### config.mk
export PLATFORM = ihp-sg13g2
export DESIGN_NAME = seg7_scan_decoder_flat
export DESIGN_NICKNAME = d
export VERILOG_FILES = /design/src/rtl/seg7_scan_decoder_pkg.sv /design/src/rtl/seg7_scan_decoder_if.sv /design/src/rtl/seg7_digit_decode.sv /design/src/rtl/seg7_scan_decoder.sv /design/src/flat_wrapper.sv
export SDC_FILE = /design/constraint.sdc
export NUM_CORES = 1
export LEC_CHECK = 0
export CAP_MARGIN = 20
export CORE_MARGIN = 17
export CORE_UTILIZATION = 40
export CTS_CLUSTER_SIZE = 6
export DETAILED_ROUTE_END_ITERATION = 8
export DONT_BUFFER_PORTS = 1
export SYNTH_ARGS = -nofsm -noshare
export SYNTH_HDL_FRONTEND = slang
export SYNTH_SLANG_ARGS = --single-unit
### constraint.sdc
create_clock -name clk -period 2.3 [get_ports clk]
set_input_delay 0.115 -clock clk [delete_from_list [all_inputs] [get_ports clk]]
set_output_delay 0.115 -clock clk [all_outputs]
set_load 0.01 [all_outputs]
### src/rtl/seg7_scan_decoder_pkg.sv
// Shared types and constants for the 7-segment scan decoder.
// Segment encoding is bit6..bit0 = a..g, active-high, matching the driver side.
package seg7_pkg;

    localparam int CNT_W = 4;

    localparam logic [6:0] SEG_0     = 7'b1111110;
    localparam logic [6:0] SEG_1     = 7'b0110000;
    localparam logic [6:0] SEG_2     = 7'b1101101;
    localparam logic [6:0] SEG_3     = 7'b1111001;
    localparam logic [6:0] SEG_4     = 7'b0110011;
    localparam logic [6:0] SEG_5     = 7'b1011011;
    localparam logic [6:0] SEG_6     = 7'b1011111;
    localparam logic [6:0] SEG_7     = 7'b1110000;
    localparam logic [6:0] SEG_8     = 7'b1111111;
    localparam logic [6:0] SEG_9     = 7'b1111011;
    localparam logic [6:0] SEG_BLANK = 7'b0000000;

    typedef enum logic {
        IDLE = 1'b0,
        EMIT = 1'b1
    } stateT;

    typedef struct packed {
        logic [6:0] value;
        logic       patternErr;
        logic       rangeErr;
    } resultT;

endpackage

### src/rtl/seg7_scan_decoder_if.sv
// Sample bus in, decoded result out on a valid/ready handshake.
interface seg7_scan_decoder_if;

    logic       segValid;
    logic       digitSel;
    logic [6:0] segIn;
    logic       outValid;
    logic       outReady;
    logic [6:0] binaryOutput;
    logic       patternErr;
    logic       rangeErr;

    modport master (
        output segValid, digitSel, segIn, outReady,
        input  outValid, binaryOutput, patternErr, rangeErr
    );

    modport slave (
        input  segValid, digitSel, segIn, outReady,
        output outValid, binaryOutput, patternErr, rangeErr
    );

endinterface

### src/rtl/seg7_digit_decode.sv
// Combinational 7-segment pattern to digit decode; any non-digit pattern
// (blank included) is reported through legal=0.
module seg7_digit_decode
    import seg7_pkg::*;
(
    input  logic [6:0] pattern,
    output logic [3:0] digit,
    output logic       legal
);

    always_comb begin
        digit = 4'd0;
        legal = 1'b1;
        case (pattern)
            SEG_0:   digit = 4'd0;
            SEG_1:   digit = 4'd1;
            SEG_2:   digit = 4'd2;
            SEG_3:   digit = 4'd3;
            SEG_4:   digit = 4'd4;
            SEG_5:   digit = 4'd5;
            SEG_6:   digit = 4'd6;
            SEG_7:   digit = 4'd7;
            SEG_8:   digit = 4'd8;
            SEG_9:   digit = 4'd9;
            default: legal = 1'b0;
        endcase
    end

endmodule

### src/rtl/seg7_scan_decoder.sv
// Two-digit multiplexed 7-segment bus receiver: per-digit stability filter,
// decode to 0..99, one result per new locked pair. Option: SEG_ACTIVE_LOW_EN.
module seg7_scan_decoder
    import seg7_pkg::*;
#(
    parameter int STABLE_CNT = 3
) (
    input  logic               clk,
    input  logic               rst,
    seg7_scan_decoder_if.slave bus
);

    localparam int NUM_DIGITS = 2;
    localparam logic [CNT_W-1:0] LOCK_CNT = CNT_W'(STABLE_CNT);

    logic [6:0]                            sample;
    logic [NUM_DIGITS-1:0][6:0]            hold;
    logic [NUM_DIGITS-1:0][CNT_W-1:0]      cnt;
    logic [NUM_DIGITS-1:0]                 locked;
    logic [NUM_DIGITS-1:0][3:0]            digitVal;
    logic [NUM_DIGITS-1:0]                 legal;
    logic [13:0]                           curPair;
    logic [13:0]                           lastPair;
    logic                                  pairSeen;
    logic [6:0]                            tensOnes;
    resultT                                nextRes;
    resultT                                res;
    stateT                                 state;
    stateT                                 nextState;
    logic                                  emitFire;

    // Everything downstream, including stored pairs, sees active-high patterns.
`ifdef SEG_ACTIVE_LOW_EN
    assign sample = ~bus.segIn;
`else
    assign sample = bus.segIn;
`endif

    always_ff @(posedge clk) begin
        if (rst) begin
            hold <= '0;
            cnt  <= '0;
        end else if (bus.segValid) begin
            for (int d = 0; d < NUM_DIGITS; d++) begin
                if (int'(bus.digitSel) == d) begin
                    if (sample == hold[d]) begin
                        if (cnt[d] != LOCK_CNT) cnt[d] <= cnt[d] + 1'b1;
                    end else begin
                        hold[d] <= sample;
                        cnt[d]  <= CNT_W'(1);
                    end
                end
            end
        end
    end

    genvar g;
    generate
        for (g = 0; g < NUM_DIGITS; g++) begin : gDigit
            assign locked[g] = (cnt[g] == LOCK_CNT);
            seg7_digit_decode uDec (
                .pattern (hold[g]),
                .digit   (digitVal[g]),
                .legal   (legal[g])
            );
        end
    endgenerate

    assign curPair = {hold[0], hold[1]};

    always_comb begin
        tensOnes            = 7'(digitVal[0]) * 7'd10 + 7'(digitVal[1]);
        nextRes.patternErr  = ~&legal;
        nextRes.value       = nextRes.patternErr ? 7'd0 : tensOnes;
        nextRes.rangeErr    = ~nextRes.patternErr && (tensOnes > 7'd63);
    end

    always_ff @(posedge clk) begin
        if (rst) state <= IDLE;
        else     state <= nextState;
    end

    // A locked pair identical to the last emitted one is never re-emitted.
    always_comb begin
        nextState = state;
        emitFire  = 1'b0;
        case (state)
            IDLE: if (&locked && (!pairSeen || curPair != lastPair)) begin
                nextState = EMIT;
                emitFire  = 1'b1;
            end
            EMIT: if (bus.outReady) nextState = IDLE;
            default: nextState = IDLE;
        endcase
    end

    always_comb begin
        bus.outValid     = (state == EMIT);
        bus.binaryOutput = res.value;
        bus.patternErr   = res.patternErr;
        bus.rangeErr     = res.rangeErr;
    end

    always_ff @(posedge clk) begin
        if (rst) begin
            res      <= '0;
            lastPair <= '0;
            pairSeen <= 1'b0;
        end else if (emitFire) begin
            res      <= nextRes;
            lastPair <= curPair;
            pairSeen <= 1'b1;
        end
    end

endmodule
### src/flat_wrapper.sv
// flat-port wrapper written by rule: the top's interface ports become plain ports
module seg7_scan_decoder_flat import seg7_pkg::*;
#(
    parameter int STABLE_CNT = 3
)
  (clk, rst, bus_segValid, bus_digitSel, bus_segIn, bus_outReady, bus_outValid, bus_binaryOutput, bus_patternErr, bus_rangeErr);
  seg7_scan_decoder_if bus_i ();
  input  logic clk;
  input  logic rst;
  input wire logic [$bits(bus_i.segValid)-1:0] bus_segValid;
  input wire logic [$bits(bus_i.digitSel)-1:0] bus_digitSel;
  input wire logic [$bits(bus_i.segIn)-1:0] bus_segIn;
  input wire logic [$bits(bus_i.outReady)-1:0] bus_outReady;
  output wire logic [$bits(bus_i.outValid)-1:0] bus_outValid;
  output wire logic [$bits(bus_i.binaryOutput)-1:0] bus_binaryOutput;
  output wire logic [$bits(bus_i.patternErr)-1:0] bus_patternErr;
  output wire logic [$bits(bus_i.rangeErr)-1:0] bus_rangeErr;
  assign bus_i.segValid = bus_segValid;
  assign bus_i.digitSel = bus_digitSel;
  assign bus_i.segIn = bus_segIn;
  assign bus_i.outReady = bus_outReady;
  assign bus_outValid = bus_i.outValid;
  assign bus_binaryOutput = bus_i.binaryOutput;
  assign bus_patternErr = bus_i.patternErr;
  assign bus_rangeErr = bus_i.rangeErr;
  seg7_scan_decoder #(.STABLE_CNT(STABLE_CNT)) u_core (.clk(clk), .rst(rst), .bus(bus_i));
endmodule
After elaboration in Yosys (flattened, before gate mapping)
Cells that the tools add are included.

Word-level logic and storage cells: 74. Bits of input ports: 12. Register bits after elaboration: 47.

$mul: 1. Add/sub/neg operators: 3. $lt $le $gt $ge: 1. Reduce and logical (&&, ||, !) cells: 13. Mux-type cells: 13. Equality and inequality tests: 29. Bitwise logic cells: 4.

Operators with widths (count): 7-bit == test (second input constant) (16); 4-bit one-hot mux with 9 select lines (2); 7-bit by 6-bit == test with 1-bit output (second input constant) (4); 10-bit OR reduction (2); 4-bit 2-to-1 mux (4); 7-bit == test (2); 14-bit != test (1); 3-bit AND reduction (4); 4-bit by 1-bit adder with 4-bit output (second input constant) (2); 4-bit by 2-bit == test with 1-bit output (second input constant) (2); 4-bit by 2-bit != test with 1-bit output (second input constant) (2); 7-bit by 4-bit adder with 7-bit output (1); 7-bit by 6-bit greater-than comparator with 1-bit output (second input constant) (1); 7-bit 2-to-1 mux (1); 4-bit by 3-bit multiplier with 6-bit output (second input constant) (1); 1-bit 2-to-1 mux (5); 2-bit != test (second input constant) (2); 1-bit inverter (4); 2-bit AND reduction (2); 1-bit logical AND (2); 1-bit zero test (2); 1-bit one-hot mux with 2 select lines (1); 1-bit logical OR (1).

Depth between registers and ports, before layout
Word-level depth: 6. Depth in mapped cells: 10.

Modules after synthesis
A second synthesis with hierarchy kept.

Cell total of the unflattened synthesis: 378. Area, all modules: 5620.9 um^2.

By module, submodules not included: seg7_scan_decoder (area an instance 4978.7 um^2, times used 1, seq. area each 2253.5 um^2, cells an instance 310); seg7_digit_decode (area an instance 321.1 um^2, times used 2, seq. area each 0.0 um^2, cells an instance 34).

Worst setup path before layout
Ideal clock, no wire load.

Path type: register to register. From: register u_core.hold, in the netlist u_core.curPair[9]. To: register u_core.res, in the netlist u_core.bus.binaryOutput[4]. Required time: 2.176 ns. Path slack: 0.944 ns. Period minus slack after synthesis: 1.356 ns. Stages on the path, launching flop included: 10. Arrival: 1.232 ns. Library setup time: 0.124 ns. Cell sequence: dfrbpq_1 buf_8 nand4_1 nor3_1 or3_1 buf_8 a21oi_2 a221oi_1 mux2_1 a21oi_2.

Word-level cells in the longest chain between the ends: 5. Elaborated cells on any way between the ends: 22.

Ends and longest elaborated chain: from (decl) (line seg7_scan_decoder.sv:17) `logic [NUM_DIGITS-1:0][6:0] hold;`; from (signal, indexed assignment) (line seg7_scan_decoder.sv:49) `hold[d] <= sample;`; 7-bit == test (tied with other cells) (line seg7_digit_decode.sv:14) `case (pattern)`; 4-bit one-hot mux with 9 select lines (tied with other cells) (line seg7_digit_decode.sv:14); 4-bit by 3-bit multiplier with 6-bit output (tied with other cells) (line seg7_scan_decoder.sv:72) `tensOnes = 7'(digitVal[0]) * 7'd10 + 7'(digitVal[1]);`; 7-bit by 4-bit adder with 7-bit output (tied with other cells) (line seg7_scan_decoder.sv:72); 7-bit 2-to-1 mux or 1-bit 2-to-1 mux (tied branches) (line seg7_scan_decoder.sv:74, seg7_scan_decoder.sv:87); to (signal assigned) (line seg7_scan_decoder.sv:110) `res <= nextRes;`; to (decl) (line seg7_scan_decoder.sv:27) `resultT res;`.

Parallel ways exist; a longest one is shown, timed or not. A chain may end at the register's enable or synchronous reset.

Final worst setup path
From: register u_core.hold, in the netlist u_core.curPair[10]. To: register u_core.res, in the netlist u_core.bus.binaryOutput[4].

Same word-level chain as after synthesis.

==> summary.md <==
| Metric | Value |
|---|---|
| Fmax achieved | roughly 0.59 GHz |
| Worst EP arrival | around 1800 ps |
| DR vias | 2664 |
| TritonCTS clock tree | done |
| XOR/XNOR Fraction of Synth Area | 0.0901 |
| Syn_area_per_cell | 14.6 sq um |
| Final Hold Fails | 0 |
| Worst-Skew Late Latency | 230 ps |
| Max clock buf depth | 2 |
| Least-Margin Pin Slew | ~290 ps |
| N_diodes | 0 |
| Synth area leader | dfrbpq_1 |
| WL Metal3 | 4.39 mm |
| Initial Util | 0.414 |
| Pins Over Slew Limit | 0 |
| Largest family of logic cells by synthesized area | simple AND/OR/NAND/NOR gates |
| Setup slack after layout | between 600 and 700 ps |
| Peak supply drop | about 2.2 mV |
| Drt total wl | around 10 mm |
| Chip width | 151 um |
| GPL Wtd Cong | 0.506 |
| Post-synth cell types | 33 |
| CTS Buf Count | 9 |
| Maximum number of pins on one net before global-route repair | 45 |
| Clk slew on worst S/H paths | 50 ps |
| Fraction of layout cells with a size suffix above 1 | 0.0362 |
| Initial antenna violation count | 0 |
| Relative slew margins | 0.885 |
| CP startpoint kind | register |
| WL Metal2 | 5.47 mm |
| Fin crit share | 0.733 |
| Initial drt markers | 206 |
| RSZ-0062 raised after global routing | no |
| Grt total ovfl | 0 |
| CTS resizes | 0 |
| DPL Wire Length | 7.16 mm |
| Synth Instances | ~380 |
| Highest routed layer | Metal5 |
| Vias in the first global route | around 2600 |
| Hold buffer count at CTS | 9 |
| Crit end category | register |
| Status | finished, final reports clean |
| Pre-Repair DR Iteration Count | 4 |
| Post-CTS Setup Inserts | 0 |
| DR DRC count | 0 |
| Setup CP Type | register to register |
| CTS sink count | 46 |
| Mean routed wirelength per cell | 23.1 um |
| Setup Skew | ~7.2 ps |
| First-pass GRT wire length | around 16 mm |
| I/O pin total | 22 |
| Row cnt | 30 |
| Via density | 6.03 |
| GR Util All Layers | 0.0628 |
| H-tree depth | 3 |
| Tapcell count | 0 |
| Max-cap violations | 0 |
| Area of the core | 13200 sq um |
| Mux cell area share after synthesis | 0.00662 |
| Metal4 wire length | 296 um |
| Top-area cell type share of the netlist area | 0.411 |
| Simple-gate share of the synthesized area | 0.284 |
| Hold Crit Class | primary input to register |
| Layout net count | 454 |
| Die area | 22800 sq um |
| Post-detailed-route count of antenna-violating nets | 0 |
| Complex-gate fraction of the synthesized area | 0.143 |
| Fin crit period | 1690 ps |
| Highest net fanout along the worst path | 7 |
| Setup TNS | 0 ps |
| Synth warn | 1 |
| Critical Path RT | 2410 ps |
| Root buf cell | buf_4 |
| Die Y | 151 um |
| Pre-CTS WS | 641 ps |
| Synth area leaders | dfrbpq_1 41%, a21oi_1 7.9%, nand2_1 7.0%, xor2_1 5.8%, nand2b_1 4.3% |
| Synthesized area | 5480 sq um |
| Total leakage power | 464 nW |
| I/O Buffers | 0 |
| Register bit total from synthesis | 46 |
| Synthesis-to-layout area growth | 10.1% |
| Cell Pwr Density | 256 nW/um^2 |
| Max-fanout violation count | 0 |
| Final setup viols | 0 |
| Seq/Total Area, Yosys | 0.411 |
-- sequential cells by signal, indices dropped and copies added (netlist names) --
name                     cells
u_core.bus.binaryOutput      6
u_core.bus.outValid          1
u_core.bus.patternErr        1
u_core.bus.rangeErr          1
u_core.cnt                   8
u_core.curPair              14
u_core.lastPair             14
u_core.pairSeen              1
-- power breakdown --
| group | total, mW | internal (mW) | switching, mW |
|---|---|---|---|
| Combinational | 0.107 | 0.0432 | 0.0634 |
| Sequential | 1.11 | 1.09 | 0.0118 |
| Clock | 0.329 | 0.147 | 0.182 |
-- cells in the final DEF (no fill, tap or decap), types with 9 or more instances in the layout --
cell type | netlist | layout
buf_1 | 13 | 31
xnor2_1 | 12 | 12
xor2_1 | 22 | 22
a21oi_1 | 48 | 48
nand3_1 | 9 | 9
dfrbpq_1 | 46 | 46
nor2_1 | 20 | 20
buf_4 | 1 | 9
nand4_1 | 13 | 13
inv_1 | 9 | 11
nand2_1 | 53 | 53
nand2b_1 | 26 | 26
o21ai_1 | 13 | 13
nor3_1 | 9 | 9
tiehi | 1 | 46
dlygate4sd3_1 | 0 | 9
-- critical path: stages (launching register included) --
cell	delay, ps
dfrbpq_1	230
buf_1	160
nand4_1	180
nor3_1	190
or3_1	240
a21oi_2	110
a221oi_1	190
mux2_1	210
a21oi_2	60
-- worst paths after layout --
kind	from	to	slack (ps)	cells past startpoint
max reg2reg	u_core.curPair[10]	u_core.bus.binaryOutput[4]	610	8
min	bus_segIn[3]	u_core.curPair[10]	9	2
max	u_core.curPair[10]	u_core.bus.binaryOutput[4]	610	8
min reg2reg	u_core.cnt[1]	u_core.cnt[1]	310	2
-- stage by stage --
step | hold WS (ps) | cell area, sq um | total power [mW] | utilization | cells
after floorplan | 221 | 5800 | 1.20 | - | 420
after global placement | 182 | 5690 | 1.20 | 0.430 | 415
after detailed placement | 183 | 5690 | 1.20 | 0.430 | 415
after CTS | 9.94 | 5980 | 1.55 | 0.452 | 435
after global routing | 8.29 | 6030 | 1.60 | 0.456 | 442
final | 9.46 | 6030 | 1.54 | 0.456 | 442
-- cell families after synthesis --
logic type,after synthesis
xor+xnor,34
other cells,1
simple gates,174
buf+inv,39
compound gates,79
mux,2
flops,46
-- Yosys cell counts, drive strengths merged --
cell    count
a21o        6
a21oi      51
a221oi      4
a22oi       5
and2        8
and3        5
and4        3
buf        30
dfrbpq     46
inv         9
mux2        2
nand2      53
nand2b     26
nand3       9
nand3b      3
nand4      13
nor2       21
nor2b       8
nor3        9
nor4        9
o21ai      13
or2         5
or3         2
tiehi       1
xnor2      12
xor2       22
-- layout make-up --
class | instances | area (sq um)
Fill cell | 820 | 7200
Multi-Input combinational cell | 289 | 2870
Sequential cell | 46 | 2250
Timing Repair Buffer | 41 | 381
Tie cell | 46 | 334
Clock buffer | 9 | 131
Inverter | 9 | 49.0
Clock inverter | 2 | 10.9
-- per-layer routing --
layer   up-vias  GRT usage
Metal3       56     0.0971
Metal5        -          0
Metal1     1396          -
Metal4        3          0
Metal2     1209      0.161
No activity file was read; power rests on OpenSTA's default activity.
